<file path="config.mk">
export PLATFORM = asap7
export DESIGN_NAME = mul_div_iter
export DESIGN_NICKNAME = d
export VERILOG_FILES = /design/src/rtl/mul_div_iter.sv
export SDC_FILE = /design/constraint.sdc
export NUM_CORES = 1
export LEC_CHECK = 0
export ABC_CLOCK_PERIOD_IN_PS = 710
export BUFFER_PORTS_ARGS = -buffer_cell BUFx2_ASAP7_75t_R
export CORE_MARGIN = 1.2
export CORE_UTILIZATION = 35
export CORNER = TC
export DETAILED_ROUTE_END_ITERATION = 8
export GPL_TIMING_DRIVEN = 0
export PLACE_DENSITY = 0.63
export SKIP_LAST_GASP = 1
export SLEW_MARGIN = 30
export SYNTH_ARGS = -nofsm -noshare
export SYNTH_HDL_FRONTEND = slang
export SYNTH_SLANG_ARGS = --single-unit
export TNS_END_PERCENT = 20
</file>
<file path="constraint.sdc">
# times in ps, capacitances in fF
create_clock -name clk -period 710 [get_ports clk]
set_input_delay 106.5 -clock clk [delete_from_list [all_inputs] [get_ports clk]]
set_output_delay 106.5 -clock clk [all_outputs]
set_load 5 [all_outputs]
</file>
<file path="src/rtl/mul_div_iter.sv">
// Iterative multiply/divide unit retiring BPC bits per cycle.
// Signed operands are reduced to magnitudes at start; signs are restored in FIX.
module mul_div_iter #(
  parameter int RV  = 32,
  parameter int BPC = 1,
  parameter int DIV = 1
) (
  input  logic          clk,
  input  logic          reset,
  input  logic          start,
  input  logic [2:0]    op,
  input  logic [RV-1:0] a,
  input  logic [RV-1:0] b,
  input  logic          kill,
  output logic          busy,
  output logic          done,
  output logic [RV-1:0] result,
  output logic [RV-1:0] result_hi
);
  localparam int NIT = RV / BPC;
  localparam int CW  = (NIT > 1) ? $clog2(NIT) : 1;

  typedef enum logic [1:0] {S_IDLE, S_RUN, S_FIX, S_DONE} state_e;

  state_e          state_q, state_d;
  logic [CW-1:0]   cnt_q, cnt_d;
  logic [2*RV-1:0] acc_q, acc_d;
  logic [RV-1:0]   opnd_q, opnd_d;
  logic [2:0]      op_q, op_d;
  logic            sa_q, sa_d, sb_q, sb_d, skip_q, skip_d;
  logic            busy_q, busy_d, done_q, done_d;
  logic [RV-1:0]   res_q, res_d, res_hi_q, res_hi_d;

  logic            sgn_a_s, sgn_b_s, skip_run_s;
  logic [RV-1:0]   abs_a_s, abs_b_s;
  logic [RV+BPC-1:0] mul_sum_s;
  logic [2*RV-1:0] mul_next_s, div_next_s, prod_s;
  logic [RV:0]     r_s;
  logic [RV-1:0]   qt_s, quot_s, rem_s;

  // Start-cycle operand conditioning: sign flags and magnitudes
  always_comb begin
    sgn_a_s    = a[RV-1] && (op == 3'd1 || op == 3'd2 || op == 3'd4 || op == 3'd6);
    sgn_b_s    = b[RV-1] && (op == 3'd1 || op == 3'd4 || op == 3'd6);
    abs_a_s    = sgn_a_s ? -a : a;
    abs_b_s    = sgn_b_s ? -b : b;
    skip_run_s = op[2] && ((DIV == 0) || (b == '0));
  end

  // One multiply iteration: add BPC-bit partial product to the high half, shift right
  always_comb begin
    mul_sum_s  = {{BPC{1'b0}}, acc_q[2*RV-1:RV]}
               + ({{BPC{1'b0}}, opnd_q} * {{RV{1'b0}}, acc_q[BPC-1:0]});
    mul_next_s = {mul_sum_s, acc_q[RV-1:BPC]};
  end

  // BPC restoring-divide steps on {remainder, quotient}
  always_comb begin
    r_s  = {1'b0, acc_q[2*RV-1:RV]};
    qt_s = acc_q[RV-1:0];
    for (int k = 0; k < BPC; k++) begin
      r_s  = {r_s[RV-1:0], qt_s[RV-1]};
      qt_s = {qt_s[RV-2:0], 1'b0};
      if (r_s >= {1'b0, opnd_q}) begin
        r_s     = r_s - {1'b0, opnd_q};
        qt_s[0] = 1'b1;
      end else begin
        qt_s[0] = 1'b0;
      end
    end
    div_next_s = {r_s[RV-1:0], qt_s};
  end

  // Sign restoration; a divide-by-zero quotient stays all ones, its remainder returns to a
  always_comb begin
    prod_s = (sa_q ^ sb_q) ? -acc_q : acc_q;
    quot_s = ((sa_q ^ sb_q) && !skip_q) ? -acc_q[RV-1:0] : acc_q[RV-1:0];
    rem_s  = sa_q ? -acc_q[2*RV-1:RV] : acc_q[2*RV-1:RV];
  end

  // Next-state and datapath control
  always_comb begin
    state_d  = state_q;
    cnt_d    = cnt_q;
    acc_d    = acc_q;
    opnd_d   = opnd_q;
    op_d     = op_q;
    sa_d     = sa_q;
    sb_d     = sb_q;
    skip_d   = skip_q;
    res_d    = res_q;
    res_hi_d = res_hi_q;
    case (state_q)
      S_IDLE, S_DONE: begin
        if (start && !kill) begin
          op_d   = op;
          sa_d   = sgn_a_s;
          sb_d   = sgn_b_s;
          skip_d = skip_run_s;
          if (op[2]) begin
            opnd_d = abs_b_s;
            acc_d  = {{RV{1'b0}}, abs_a_s};
          end else begin
            opnd_d = abs_a_s;
            acc_d  = {{RV{1'b0}}, abs_b_s};
          end
          if (skip_run_s) begin
            acc_d   = {abs_a_s, {RV{1'b1}}};
            cnt_d   = '0;
            state_d = S_FIX;
          end else begin
            cnt_d   = CW'(NIT - 1);
            state_d = S_RUN;
          end
        end else begin
          state_d = S_IDLE;
        end
      end
      S_RUN: begin
        if (kill) begin
          state_d = S_IDLE;
        end else begin
          acc_d = op_q[2] ? div_next_s : mul_next_s;
          if (cnt_q == '0) begin
            state_d = S_FIX;
          end else begin
            cnt_d = cnt_q - CW'(1);
          end
        end
      end
      S_FIX: begin
        if (kill) begin
          state_d = S_IDLE;
        end else begin
          state_d = S_DONE;
          case (op_q)
            3'd0: begin
              res_d    = prod_s[RV-1:0];
              res_hi_d = prod_s[2*RV-1:RV];
            end
            3'd1, 3'd2, 3'd3: begin
              res_d    = prod_s[2*RV-1:RV];
              res_hi_d = prod_s[RV-1:0];
            end
            3'd4, 3'd5: begin
              res_d    = (DIV != 0) ? quot_s : '0;
              res_hi_d = (DIV != 0) ? rem_s : '0;
            end
            default: begin
              res_d    = (DIV != 0) ? rem_s : '0;
              res_hi_d = (DIV != 0) ? quot_s : '0;
            end
          endcase
        end
      end
      default: state_d = S_IDLE;
    endcase
    busy_d = (state_d == S_RUN) || (state_d == S_FIX);
    done_d = (state_d == S_DONE);
  end

  // State and output registers
  always_ff @(posedge clk) begin
    if (reset) begin
      state_q  <= S_IDLE;
      cnt_q    <= '0;
      acc_q    <= '0;
      opnd_q   <= '0;
      op_q     <= 3'd0;
      sa_q     <= 1'b0;
      sb_q     <= 1'b0;
      skip_q   <= 1'b0;
      busy_q   <= 1'b0;
      done_q   <= 1'b0;
      res_q    <= '0;
      res_hi_q <= '0;
    end else begin
      state_q  <= state_d;
      cnt_q    <= cnt_d;
      acc_q    <= acc_d;
      opnd_q   <= opnd_d;
      op_q     <= op_d;
      sa_q     <= sa_d;
      sb_q     <= sb_d;
      skip_q   <= skip_d;
      busy_q   <= busy_d;
      done_q   <= done_d;
      res_q    <= res_d;
      res_hi_q <= res_hi_d;
    end
  end

  assign busy      = busy_q;
  assign done      = done_q;
  assign result    = res_q;
  assign result_hi = res_hi_q;
endmodule

</file>
==> results list, run 1 <==
- Area of the core: 890 um^2
- Status: finished, final reports clean
- Once the floorplan was initialized, standard cells occupied 35.5% of the core.
- Power density over the cells: 4040 nW/um^2
- Overall die width: 32.5 um
- Yosys warning count: 1
- Final slew viol count: 0
- Sink Count: 175
- Post-detailed-routing wire length: 11,900 um
- Post-Synthesis Net Count: 2,747
* Final worst path period share: 95.5%
- Of the total synthesized cell area, the portion taken by AND, OR, NAND and NOR gates is 23.2%.
* Max-cap violations: 0
- Number of buffers between clock root and the deepest sink: 2
- Biggest fanout along the worst timing path: 19
- Port Buf Inserts: 135
- Type of element capturing the critical path: flip-flop
- Post-Syn Area per Cell: 0.118 um^2
- The first global-routing pass estimated 16,100 um of wire.
- Reported leakage power: 313 nW
- The critical path is of the flip-flop to flip-flop type.
- Cells with a size suffix above 1 make up 47.6% of the layout.
- Utilization after layout: 38.5%
* Most common flop cell mapped by yosys: DFFHQNx1_ASAP7_75t_R
* First DRT Iteration DRCs: 820
* VDD IR max: 2.30 mV
- Number of cells on the worst reg-to-reg path: 14
* Arrival @ worst endpoint: 748 ps
- Hold Path Class: flip-flop to flip-flop
- In this run, synthesis produced a sequential element count of 175.
- Reg-to-reg critical path endpoint: acc_q[59]
- The repair_antennas step left the layout with diodes totalling 0.
- The die is 32.5 um tall.
- Setup repair after global routing left no endpoint under its margin.
- The finished cells cover 343 um^2.
* I/O pin cnt: 137
- At the worst endpoint, the required time is 779 ps.
* Setup tns final: 0 ps
- The synthesized netlist devotes 15.7% of its cell area to XOR and XNOR gates.
* Pin count of the biggest net entering global routing: 17
- STA classifies the critical path startpoint as a flip-flop.
* Sw Share: 38.1%
- The first detailed-routing pass took 5 iterations.
- Number of failing setup endpoints in the final timing report: 0
* Row count: 110
* Launch point of the critical path: acc_q[0]
- For this block, the via count after detailed routing is 28,654.
- Terminating pin of the worst hold path: result[15]
- Cell depth of the worst hold path: 1
* Pre-CTS worst setup slack: 13.9 ps
* Power share of the combinational group: 49.3%
- Filler cells: 4,562
* Area of the multi-input gates: 239 um^2
- In this run, flip-flops and latches consume 23.7% of the power.
* H-tree depth: 4
- For the final database, setup skew stands at 8.47 ps.
- Synthesis handed over a netlist of 2,674 instances.
- Worst path setup slack after routing: 31.8 ps
- After detailed routing, the number of vias per cell comes to 9.20.
- Number of clock buffers inserted by TritonCTS: 17
- Placer Congestion: 0.691
- Sw power: 528 uW
- Sequential element share of the synthesized area: 16.1%
* Total DRC errors in the routed layout: 0
- The synthesized netlist contains 48 unique library cells.
* Start of the worst register-to-register path: acc_q[0]
- TritonCTS built the clock tree.
* Post-CTS setup buffer count: 0
- In this run the most critical hold path is launched from result[15].
- Net total in the final layout: 2,900
- Clock latency reported for the late side of the worst-skew pair: 86 ps
* Max Freq: 1.47 GHz
- Registers take 51.0 um^2.
- In this run, the clock network consumes 27.0% of the power.
- The worst pin sits at a relative slew slack of 56.6%.
- Reg-to-reg setup timing slack: 32 ps
- By area, the combinational part of the netlist is dominated by compound AO/OA/AOI/OAI gates.
- Detailed Place HPWL: 9580 um
* Total standard cell area after synthesis: 316 um^2
- Global-route usage over all layers: 13.1%
- Standard cell area after detailed placement: 334 um^2
- The count of nets left with antenna violations once routing finished came out at 0.
* Clock Pin Slew Worst Setup and Hold Paths: 15 ps
* Total die area: 1050 um^2
- The total overflow left after global routing is 0.
* Signed area change from the synthesized netlist to the final layout: 8.46%
- The worst path needs 678 ps of the cycle, external delays included.
- Vias in the first global route: 22,968
* Clock Root Buffer: BUFx8_ASAP7_75t_R
- Summing the areas of all compound-gate instances in the mapped netlist gives 35.4% of the synthesized area.
* Int Power: 859 uW
* Number of hold violations in the final report: 0
- In the synthesized netlist the async set-or-reset flop fraction comes to 0%.
* Transition time at the pin with the least slew margin: 139 ps
* Routed length per instance: 3.81 um
* Arithmetic-cell share of the synthesized area counting full adders, half adders and majority gates: 1.29%
-- per-layer routing --
layer	routed length, um	up-vias	GRT usage (%)
M1	-	9839	-
M2	4280	15818	30.5
M7	0	-	0
M6	16	0	0
M3	5360	2724	24.8
M4	1970	255	6.49
M5	255	18	2.15
-- power by group through the flow --
stage                     Sequential [mW]  Clock (mW)  Combinational [mW]
after CTS                           0.329       0.375               0.668
after detailed placement            0.337           0               0.666
after global routing                0.329       0.384               0.694
after global placement              0.337           0               0.666
final                               0.329       0.375               0.684
after floorplan                     0.334           0               0.550
-- stage by stage --
stage / hold slack (ps) / std cells / total power [mW]
after detailed placement: 57.8 / 3085 / 1.00
after floorplan: 56.3 / 2674 / 0.884
after global routing: 60.8 / 3116 / 1.41
after global placement: 58.5 / 3085 / 1.00
after CTS: 58.8 / 3117 / 1.37
final: 58.3 / 3116 / 1.39
-- worst max-delay path, stage by stage, from the launching register on --
cell	delay, ps
DFFHQNx1_ASAP7_75t_R	66
BUFx2_ASAP7_75t_R	52
BUFx2_ASAP7_75t_R	57
BUFx2_ASAP7_75t_R	72
OR3x1_ASAP7_75t_R	43
FAx1_ASAP7_75t_R	39
OA211x2_ASAP7_75t_R	46
OR3x1_ASAP7_75t_R	37
AO21x1_ASAP7_75t_R	34
AO21x1_ASAP7_75t_R	37
AO31x2_ASAP7_75t_R	28
AO21x1_ASAP7_75t_R	28
XOR2x2_ASAP7_75t_R	38
AO221x1_ASAP7_75t_R	31
OA21x2_ASAP7_75t_R	23
-- state kept, by name, summed over array words and instances, names as in the netlist, 2 cells and up --
name,cells
acc_q,64
result,32
opnd_q,32
state_q,2
op_q,3
cnt_q,5
result_hi,32
-- layout make-up --
cell class,instances,share of cell area (%)
multi-input combinational,2092,69.7
timing repair buffer,135,2.87
clock buffer,25,2.18
buffer,241,5.49
inverter,165,2.11
tap,276,2.35
sequential,175,14.9
clock inverter,7,0.425
-- placed cells by master (no fill, tap or decap), drive strengths merged, types with 26 or more instances in the layout --
cell type / instances
AND2: 173
AND3: 79
AND4: 28
AO21: 291
AO221: 106
AO32: 47
AOI21: 26
AOI211: 32
BUF: 401
DFFHQN: 175
INV: 169
MAJ: 28
NAND2: 167
NOR2: 143
OA21: 162
OA211: 146
OAI21: 52
OR2: 88
OR3: 58
XNOR2: 238
XOR2: 71
-- cell families after synthesis --
group / Yosys count
compound gates: 957
xor+xnor: 309
fa+ha+maj: 30
buf+inv: 407
flops: 175
simple gates: 796
-- worst max-delay path by stage --
| stage | end | cells after the start |
|---|---|---|
| global placement | acc_q[59] | 15 |
| CTS | acc_q[59] | 15 |
| detailed placement | acc_q[59] | 15 |
| global route | acc_q[59] | 14 |
| floorplan | acc_q[61] | 15 |
| finish | acc_q[59] | 14 |
-- synthesized netlist by cell type, drive strengths merged, types with 17 or more instances --
cell type / number / area (um^2)
INV: 165 / 7.25
DFFHQN: 175 / 51.0
AO32: 47 / 5.48
AOI221: 23 / 4.69
OR2: 88 / 7.70
MAJ: 28 / 3.67
AO21: 291 / 25.5
NOR2: 143 / 12.5
OAI21: 52 / 6.07
OR4: 17 / 1.74
XNOR2: 238 / 38.3
OA211: 146 / 17.0
OR3: 58 / 5.07
OA21: 162 / 16.5
AND5: 17 / 2.68
NAND2: 167 / 14.6
XOR2: 71 / 11.4
AND4: 28 / 2.86
AOI211: 32 / 5.60
AND3: 79 / 7.03
AO221: 106 / 15.5
BUF: 242 / 18.9
AOI21: 26 / 3.03
AO22: 20 / 2.62
AND2: 173 / 15.3
-- what timing repair did --
item | CTS | global route
hold buffers | 0 | 0
resized for setup | 0 | 0
setup endpoints to repair | 0 | 2
(Power assumes the default switching activity.)
==> run 2: changes to the inputs <==
- CORE_MARGIN: 1.2 -> 2.5
- CORE_UTILIZATION: 35 -> 45
- PLACE_DENSITY: 0.63 -> 0.74
==> run 2 against run 1 <==
Global-route usage decreased by 0.12 points. Cell count shrank 1.1%. Register-to-register slack worse by 8 ps. Clock skew rose by 0.57 ps. Via count rose by 1.2%. Clock-buffer cell count is 4 lower. First-iteration DRC count increased by 14%. Core utilization rose by 11 points. Worst hold slack gained 0.63 ps. Combinational power shrank 1%. Total power down 3.4%. Die area is 5.8% lower. Largest power group unchanged.
==> results list, run 2 (synthesis results as in run 1) <==
- The total power is 1.34 mW (-3.4%).
* Final worst path period share: 96.7% (+1.2 points)
- Number of clock buffers inserted by TritonCTS: 17 (unchanged)
- The number of hold-repair buffers added at the cts stage was 0 (unchanged).
- The number of routed nets with antenna violations came to 0 (unchanged).
- Cts repair resizes: 0 (unchanged)
* Rel. slew slack: 56.3% (-0.33 points)
* Clock Pin Slew Worst Setup and Hold Paths: 17 ps (+2 ps)
- The antenna cell count came to 0 (unchanged).
- The accumulated negative setup slack came to 0 ps (unchanged).
- The maximum buffer depth of the clock tree is 2 (unchanged).
- Start of the worst register-to-register path: acc_q[0]
- The total I/O pin count is 137 (unchanged).
- Arrival @ worst endpoint: 755 ps (+7 ps)
- Reg with most FFs: acc_q
* Utilization after layout: 49.2% (+11 points)
- TritonCTS clock tree: built
* Max-cap violations: 0 (unchanged)
* Worst Path Required: 778 ps (about the same)
* Signed area change from the synthesized netlist to the final layout: 7.82%
- The total core area was 693 um^2 (-22%).
* Number of placed instances with taps included: 3,052 (-1.1%)
- Max Freq: 1.46 GHz (-1.2%)
- Net total in the final layout: 2,900 (unchanged)
- Biggest fanout along the worst timing path: 19 (unchanged)
* Final slew viol count: 0 (unchanged)
- The amount of wire on M4 after detailed routing came to 2330 um (+19%).
- The final critical-path required period came to 686 ps (+8.19 ps).
- Port Buf Inserts: 135 (unchanged)
* Status: finished, final reports clean
- Post-route clock skew: 9.04 ps (+0.574 ps)
- The clock net sink count was 175 (unchanged).
- WL M2: 3430 um (-20%)
- The min-delay analysis places its worst path in the category flip-flop to flip-flop.
* Post-detailed-routing wire length: 11,300 um (-4.9%)
- Setup crit start kind: flip-flop
- The final count of hold timing violations was 0 (unchanged).
* Global-route wire length before repair: 15,700 um (-2.3%)
* Pre-antenna DRT Iters: 5 (unchanged)
- The post-detailed-placement half-perimeter wirelength is 9230 um (-3.7%).
- The library cell used most frequently in the layout, excluding fill and tap cells, is BUFx2_ASAP7_75t_R.
- The number of buffers added for setup after CTS was 0 (unchanged).
- The overall die width is 31.5 um (-2.9%).
- The effective utilization at floorplan is 45.6% (+10 points).
- Detailed-route via count: 29,012 (+1.2%)
* DR vias/cell: 9.41 (+2.4%)
- Final std cell area, no fill: 341 um^2 (-0.59%)
* WL M3: 5050 um (-5.8%)
* Type of element capturing the critical path: flip-flop
- VDD IR max: 2.41 mV (+4.5%)
- H-tree depth: 4 (unchanged)
- The source-to-sink clock delay at the later pin of the worst-skew pair is 87 ps (about the same).
- Total die area: 993 um^2 (-5.8%)
- Launch point of the critical path: acc_q[0]
- Total DRC errors in the routed layout: 0 (unchanged)
- Most frequent cells in the layout: BUFx2_ASAP7_75t_R (345), AO21x1_ASAP7_75t_R (290), XNOR2x2_ASAP7_75t_R (232), DFFHQNx1_ASAP7_75t_R (175), AND2x2_ASAP7_75t_R (170)
* Number of failing setup endpoints in the final timing report: 0 (unchanged)
- The post-layout instance count excluding filler cells is 3,082 (-1.1%).
- Routed length per instance: 3.67 um (-3.8%)
* Row count: 97 (-12%)
- Unrepaired setup endpoints after global routing: no
- Power density over the cells: 3930 nW/um^2 (-2.8%)
- The flip-flop count of the largest register after layout is 64 (unchanged).
- Global route overflow: 0 (unchanged)
- Transition time at the pin with the least slew margin: 140 ps (+1.04 ps)
- The global routing usage summed across all routing layers is 13.0% (-0.12 points).
- The maximum number of pins on one net before global-route repair is 17 (unchanged).
- The leakage power is 311 nW (-0.57%).
- Share of layout cells above drive strength 1: 47.6% (about the same)
- The instance area after placement was 333 um^2 (-0.29%).
- The die extent in y was 31.5 um (-2.9%).
- Critical path type: flip-flop to flip-flop
- Clock tree synthesis selected as its root buffer the cell BUFx8_ASAP7_75t_R.
- The weighted congestion at the end of routability-driven global placement was 0.706 (+2.3%).
- The violation count after the first detailed-route iteration is 933 (+14%).
- The startpoint identified for the worst hold timing path is result_hi[20].
* Vias in the first global route: 24,257 (+5.6%)
[run 2: changes by cell type in the layout (fill, tap and decap cells not counted), sizes merged]
cell / before / now
BUF: 401 / 397
INV: 169 / 172
[run 2: final cells by class]
type                            count  area (um^2)
Buffer                            241         18.8
Clock buffer                       21         6.14
Clock inverter                     10         1.75
Fill cell                        3506          352
Inverter                          165         7.25
Multi-Input combinational cell   2092          239
Sequential cell                   175         51.0
Tap cell                          243         7.09
Timing Repair Buffer              135         9.84
[run 2: worst max-delay path, stage by stage, from the launching register on]
cell and delay, ps:
DFFHQNx1_ASAP7_75t_R 66, BUFx2_ASAP7_75t_R 51, BUFx2_ASAP7_75t_R 56, BUFx2_ASAP7_75t_R 73, OR3x1_ASAP7_75t_R 42, FAx1_ASAP7_75t_R 38, OA211x2_ASAP7_75t_R 45, OR3x1_ASAP7_75t_R 38
AO21x1_ASAP7_75t_R 36, AO21x1_ASAP7_75t_R 39, AO31x2_ASAP7_75t_R 29, AO21x1_ASAP7_75t_R 29, XOR2x2_ASAP7_75t_R 39, AO221x1_ASAP7_75t_R 31, OA21x2_ASAP7_75t_R 23
[run 2: through the flow]
step,hold slack (ps),setup slack (ps)
after floorplan,56.3,154
after global placement,58.6,25.7
after detailed placement,58.5,19.7
after CTS,59.4,16.3
after global routing,59.4,18.0
final,58.9,23.6
[run 2: final timing paths]
check / to / slack [ps] / cells after the start
max: acc_q[59] / 24 / 14
max reg2reg: acc_q[59] / 24 / 14
min reg2reg: result_hi[20] / 59 / 1
min: result_hi[20] / 59 / 1
[run 2: routing by layer]
layer | up-vias | GRT usage (%) | part of all wire, %
M7 | - | 0.0112 | 0
M6 | 2 | 0.0544 | 0.30
M5 | 36 | 3.24 | 4.0
M4 | 451 | 7.95 | 21
M3 | 3325 | 24.8 | 45
M2 | 15359 | 27.4 | 30
M1 | 9839 | - | -
[run 2: power by group]
part	switching, mW	leakage [nW]	internal [mW]	total [mW]
clock network	0.142	11.1	0.193	0.335
logic	0.363	262	0.313	0.676
registers	0.0150	38.9	0.314	0.329
==> run 3: changes to the inputs <==
- CORE_ASPECT_RATIO: default -> 1.1
==> run 3 against run 2 <==
Clock-buffer cell count down 3. Largest power group unchanged. Sequential cell count stayed put. Core utilization rose by 0.14 points. Largest cell class unchanged. Critical path type unchanged. Via count fell by 0.91%. Sequential share of layout area shrank 0.075 points. Critical endpoint is now acc_q[61].
==> results list, run 3 (synthesis results as in run 1) <==
* Status: finished, final reports clean
- Among cell families on the critical path, the largest total delay comes from buffers and inverters.
- Final worst path period share: 99.6% (+2.9 points)
- Filler cells: 3,530 (+0.68%)
* Biggest fanout along the worst timing path: 10 (-9)
- The post-detailed-placement half-perimeter wirelength came to 9230 um (about the same).
- The area of the die came to 993 um^2 (about the same).
- Setup repair after global routing left no endpoint under its margin.
* Starting Density: 45.5% (-0.10 points)
- The worst supply voltage drop on vdd was 2.66 mV (+11%).
- The total power came to 1.37 mW (+1.9%).
- Library cell appearing most often on the critical path: BUFx2_ASAP7_75t_R
- I/O pin cnt: 137 (unchanged)
- The final-layout worst hold slack came to 58.1 ps (-0.763 ps).
- Sink Count: 175 (unchanged)
* Chip Height: 32.8 um (+4.1%)
- Ant. Diodes: 0 (unchanged)
- The sum of buffers and inverters on the critical path is 4 (+1).
* Routed length per instance: 3.62 um (-1.2%)
- DR vias/cell: 9.28 (-1.4%)
* Cts repair resizes: 0 (unchanged)
* Clock Root Buffer: BUFx8_ASAP7_75t_R
- The worst setup path is of the flip-flop to flip-flop kind.
* Signed area change from the synthesized netlist to the final layout: 8.36%
- The transition time at the pin with the least slew margin came to 107 ps (-32.9 ps).
- For hold timing, the worst endpoint is result_hi[20].
* Most frequent cells in the layout: BUFx2_ASAP7_75t_R (345), AO21x1_ASAP7_75t_R (290), XNOR2x2_ASAP7_75t_R (232), DFFHQNx1_ASAP7_75t_R (175), AND2x2_ASAP7_75t_R (170)
- The global routing usage summed across all routing layers is 13.0% (about the same).
- Number of buffers between clock root and the deepest sink: 2 (unchanged)
- Total DRC errors in the routed layout: 0 (unchanged)
* Number of cells on the worst reg-to-reg path: 15 (+1)
- Clock Pin Slew Worst Setup and Hold Paths: 18 ps (about the same)
* Reg-to-reg critical path endpoint: acc_q[61]
- Reg-to-reg setup timing slack: 3 ps (-21 ps)
* Clock latency reported for the late side of the worst-skew pair: 89 ps (about the same)
- Rel. slew slack: 66.6% (+10 points)
- Detailed-route via count: 28,747 (-0.91%)
* Pre-antenna DRT Iters: 5 (unchanged)
- The accumulated negative setup slack was 0 ps (unchanged).
- The final count of hold timing violations came to 0 (unchanged).
* Hold Path Class: flip-flop to flip-flop
- Global route overflow: 0 (unchanged)
* Source of the worst hold timing path: result_hi[20]
* Type of element capturing the critical path: flip-flop
- Overall die width: 30.3 um (-3.9%)
* Max-cap violations: 0 (unchanged)
- The post-detailed-routing wire length is 11,200 um (-0.72%).
- The signal on the critical path passes through BUFx2 > BUFx2 > BUFx2 > BUFx2 > OR3x1 > FAx1 > OA211x2 > OR3x1 > AO21x1 > OA21x2 > AO21x1 > OA21x2 > XNOR2x2 > AND3x1 > OA31x2.
* Arrival @ worst endpoint: 778 ps (+24 ps)
- The leakage power came to 313 nW (+0.35%).
* Cell depth of the worst hold path: 1 (unchanged)
- The share of final-layout standard cells stronger than drive strength 1 came to 47.6% (about the same).
* Area of the multi-input gates: 239 um^2 (unchanged)
- The total power density per cell area is 3980 nW/um^2 (+1.4%).
- Leaving out fill and tap cells, the most frequent cell in the layout is BUFx2_ASAP7_75t_R.
- Combined flip-flop and latch cell area: 51.0 um^2 (unchanged)
- The weighted congestion at the end of routability-driven global placement was 0.685 (-3.1%).
- Area of the core: 695 um^2 (+0.22%)
- The number of levels in the clock H-tree is 4 (unchanged).
* Launch point of the critical path: acc_q[0]
* Start of the worst register-to-register path: acc_q[0]
- The number of clock buffers inserted by TritonCTS came to 17 (unchanged).
- The count of standard-cell rows is 102 (+5.2%).
- Max Freq: 1.41 GHz (-2.9%)
- The count of buffers from port buffering came to 135 (unchanged).
* Master of the slowest instance on the critical path: DFFHQNx1_ASAP7_75t_R
- Antenna Violating Nets Remaining: 0 (unchanged)
- The flip-flop count of the largest register after layout is 64 (unchanged).
- Number of buffers added to fix hold violations after cts: 0 (unchanged)
* Final slew viol count: 0 (unchanged)
- First DRT Iteration DRCs: 891 (-4.5%)
- Worst Path Required: 781 ps (+3 ps)
- The count of final setup violators was 0 (unchanged).
- Net total in the final layout: 2,901 (+0.034%)
* Setup crit start kind: flip-flop
* Final min period: 707 ps (+20.8 ps)
- Global-route wire length before repair: 15,600 um (-0.37%)
* Post-CTS setup buffer count: 0 (unchanged)
* Reg with most FFs: acc_q
* TritonCTS clock tree: built
- Max stage delay on crit path: 72 ps (about the same)
- Pin count of the biggest net entering global routing: 21 (+4)
* Vias in the first global route: 24,506 (+1.0%)
- Post-route clock skew: 9.10 ps (+0.0579 ps)
run 3: worst max path at each step:
| stage | endpoint | cells past startpoint |
|---|---|---|
| floorplan | acc_q[61] | 15 |
| global placement | acc_q[59] | 15 |
| detailed placement | acc_q[61] | 15 |
| CTS | acc_q[61] | 15 |
| global route | acc_q[61] | 15 |
| finish | acc_q[61] | 15 |
run 3: layer usage:
metal / global-route usage [%] / wire length [um] / up-vias
M7: 0.313 / 33 / -
M6: 0.321 / 74 / 10
M5: 5.47 / 780 / 61
M4: 5.34 / 1830 / 530
M3: 26.2 / 5240 / 3001
M2: 25.8 / 3260 / 15305
M1: - / - / 9840
run 3: layout make-up:
cell class / count / share of cell area (%)
sequential: 175 / 14.9
multi-input combinational: 2092 / 69.8
clock inverter: 14 / 0.991
timing repair buffer: 135 / 2.87
tap: 256 / 2.18
buffer: 242 / 5.51
inverter: 165 / 2.11
clock buffer: 18 / 1.68
run 3: per-stage QoR:
step / instance area, um^2 / cells / utilization [%] / setup slack, ps
6_report: 343 / 3097 / 49.3 / 2.87
5_1_grt: 343 / 3097 / 49.3 / 3.44
2_1_floorplan: 316 / 2674 / - / 154
4_1_cts: 343 / 3097 / 49.3 / 24.8
3_3_place_gp: 334 / 3065 / 48.0 / 30.8
3_5_place_dp: 334 / 3065 / 48.0 / 22.7
run 3: power by group:
group	internal [mW]	total, mW	switching (mW)	leakage (nW)
sequential	0.313	0.328	0.0144	38.9
clock	0.193	0.358	0.165	12.0
combinational	0.313	0.679	0.366	262
total	0.820	1.37	0.545	313
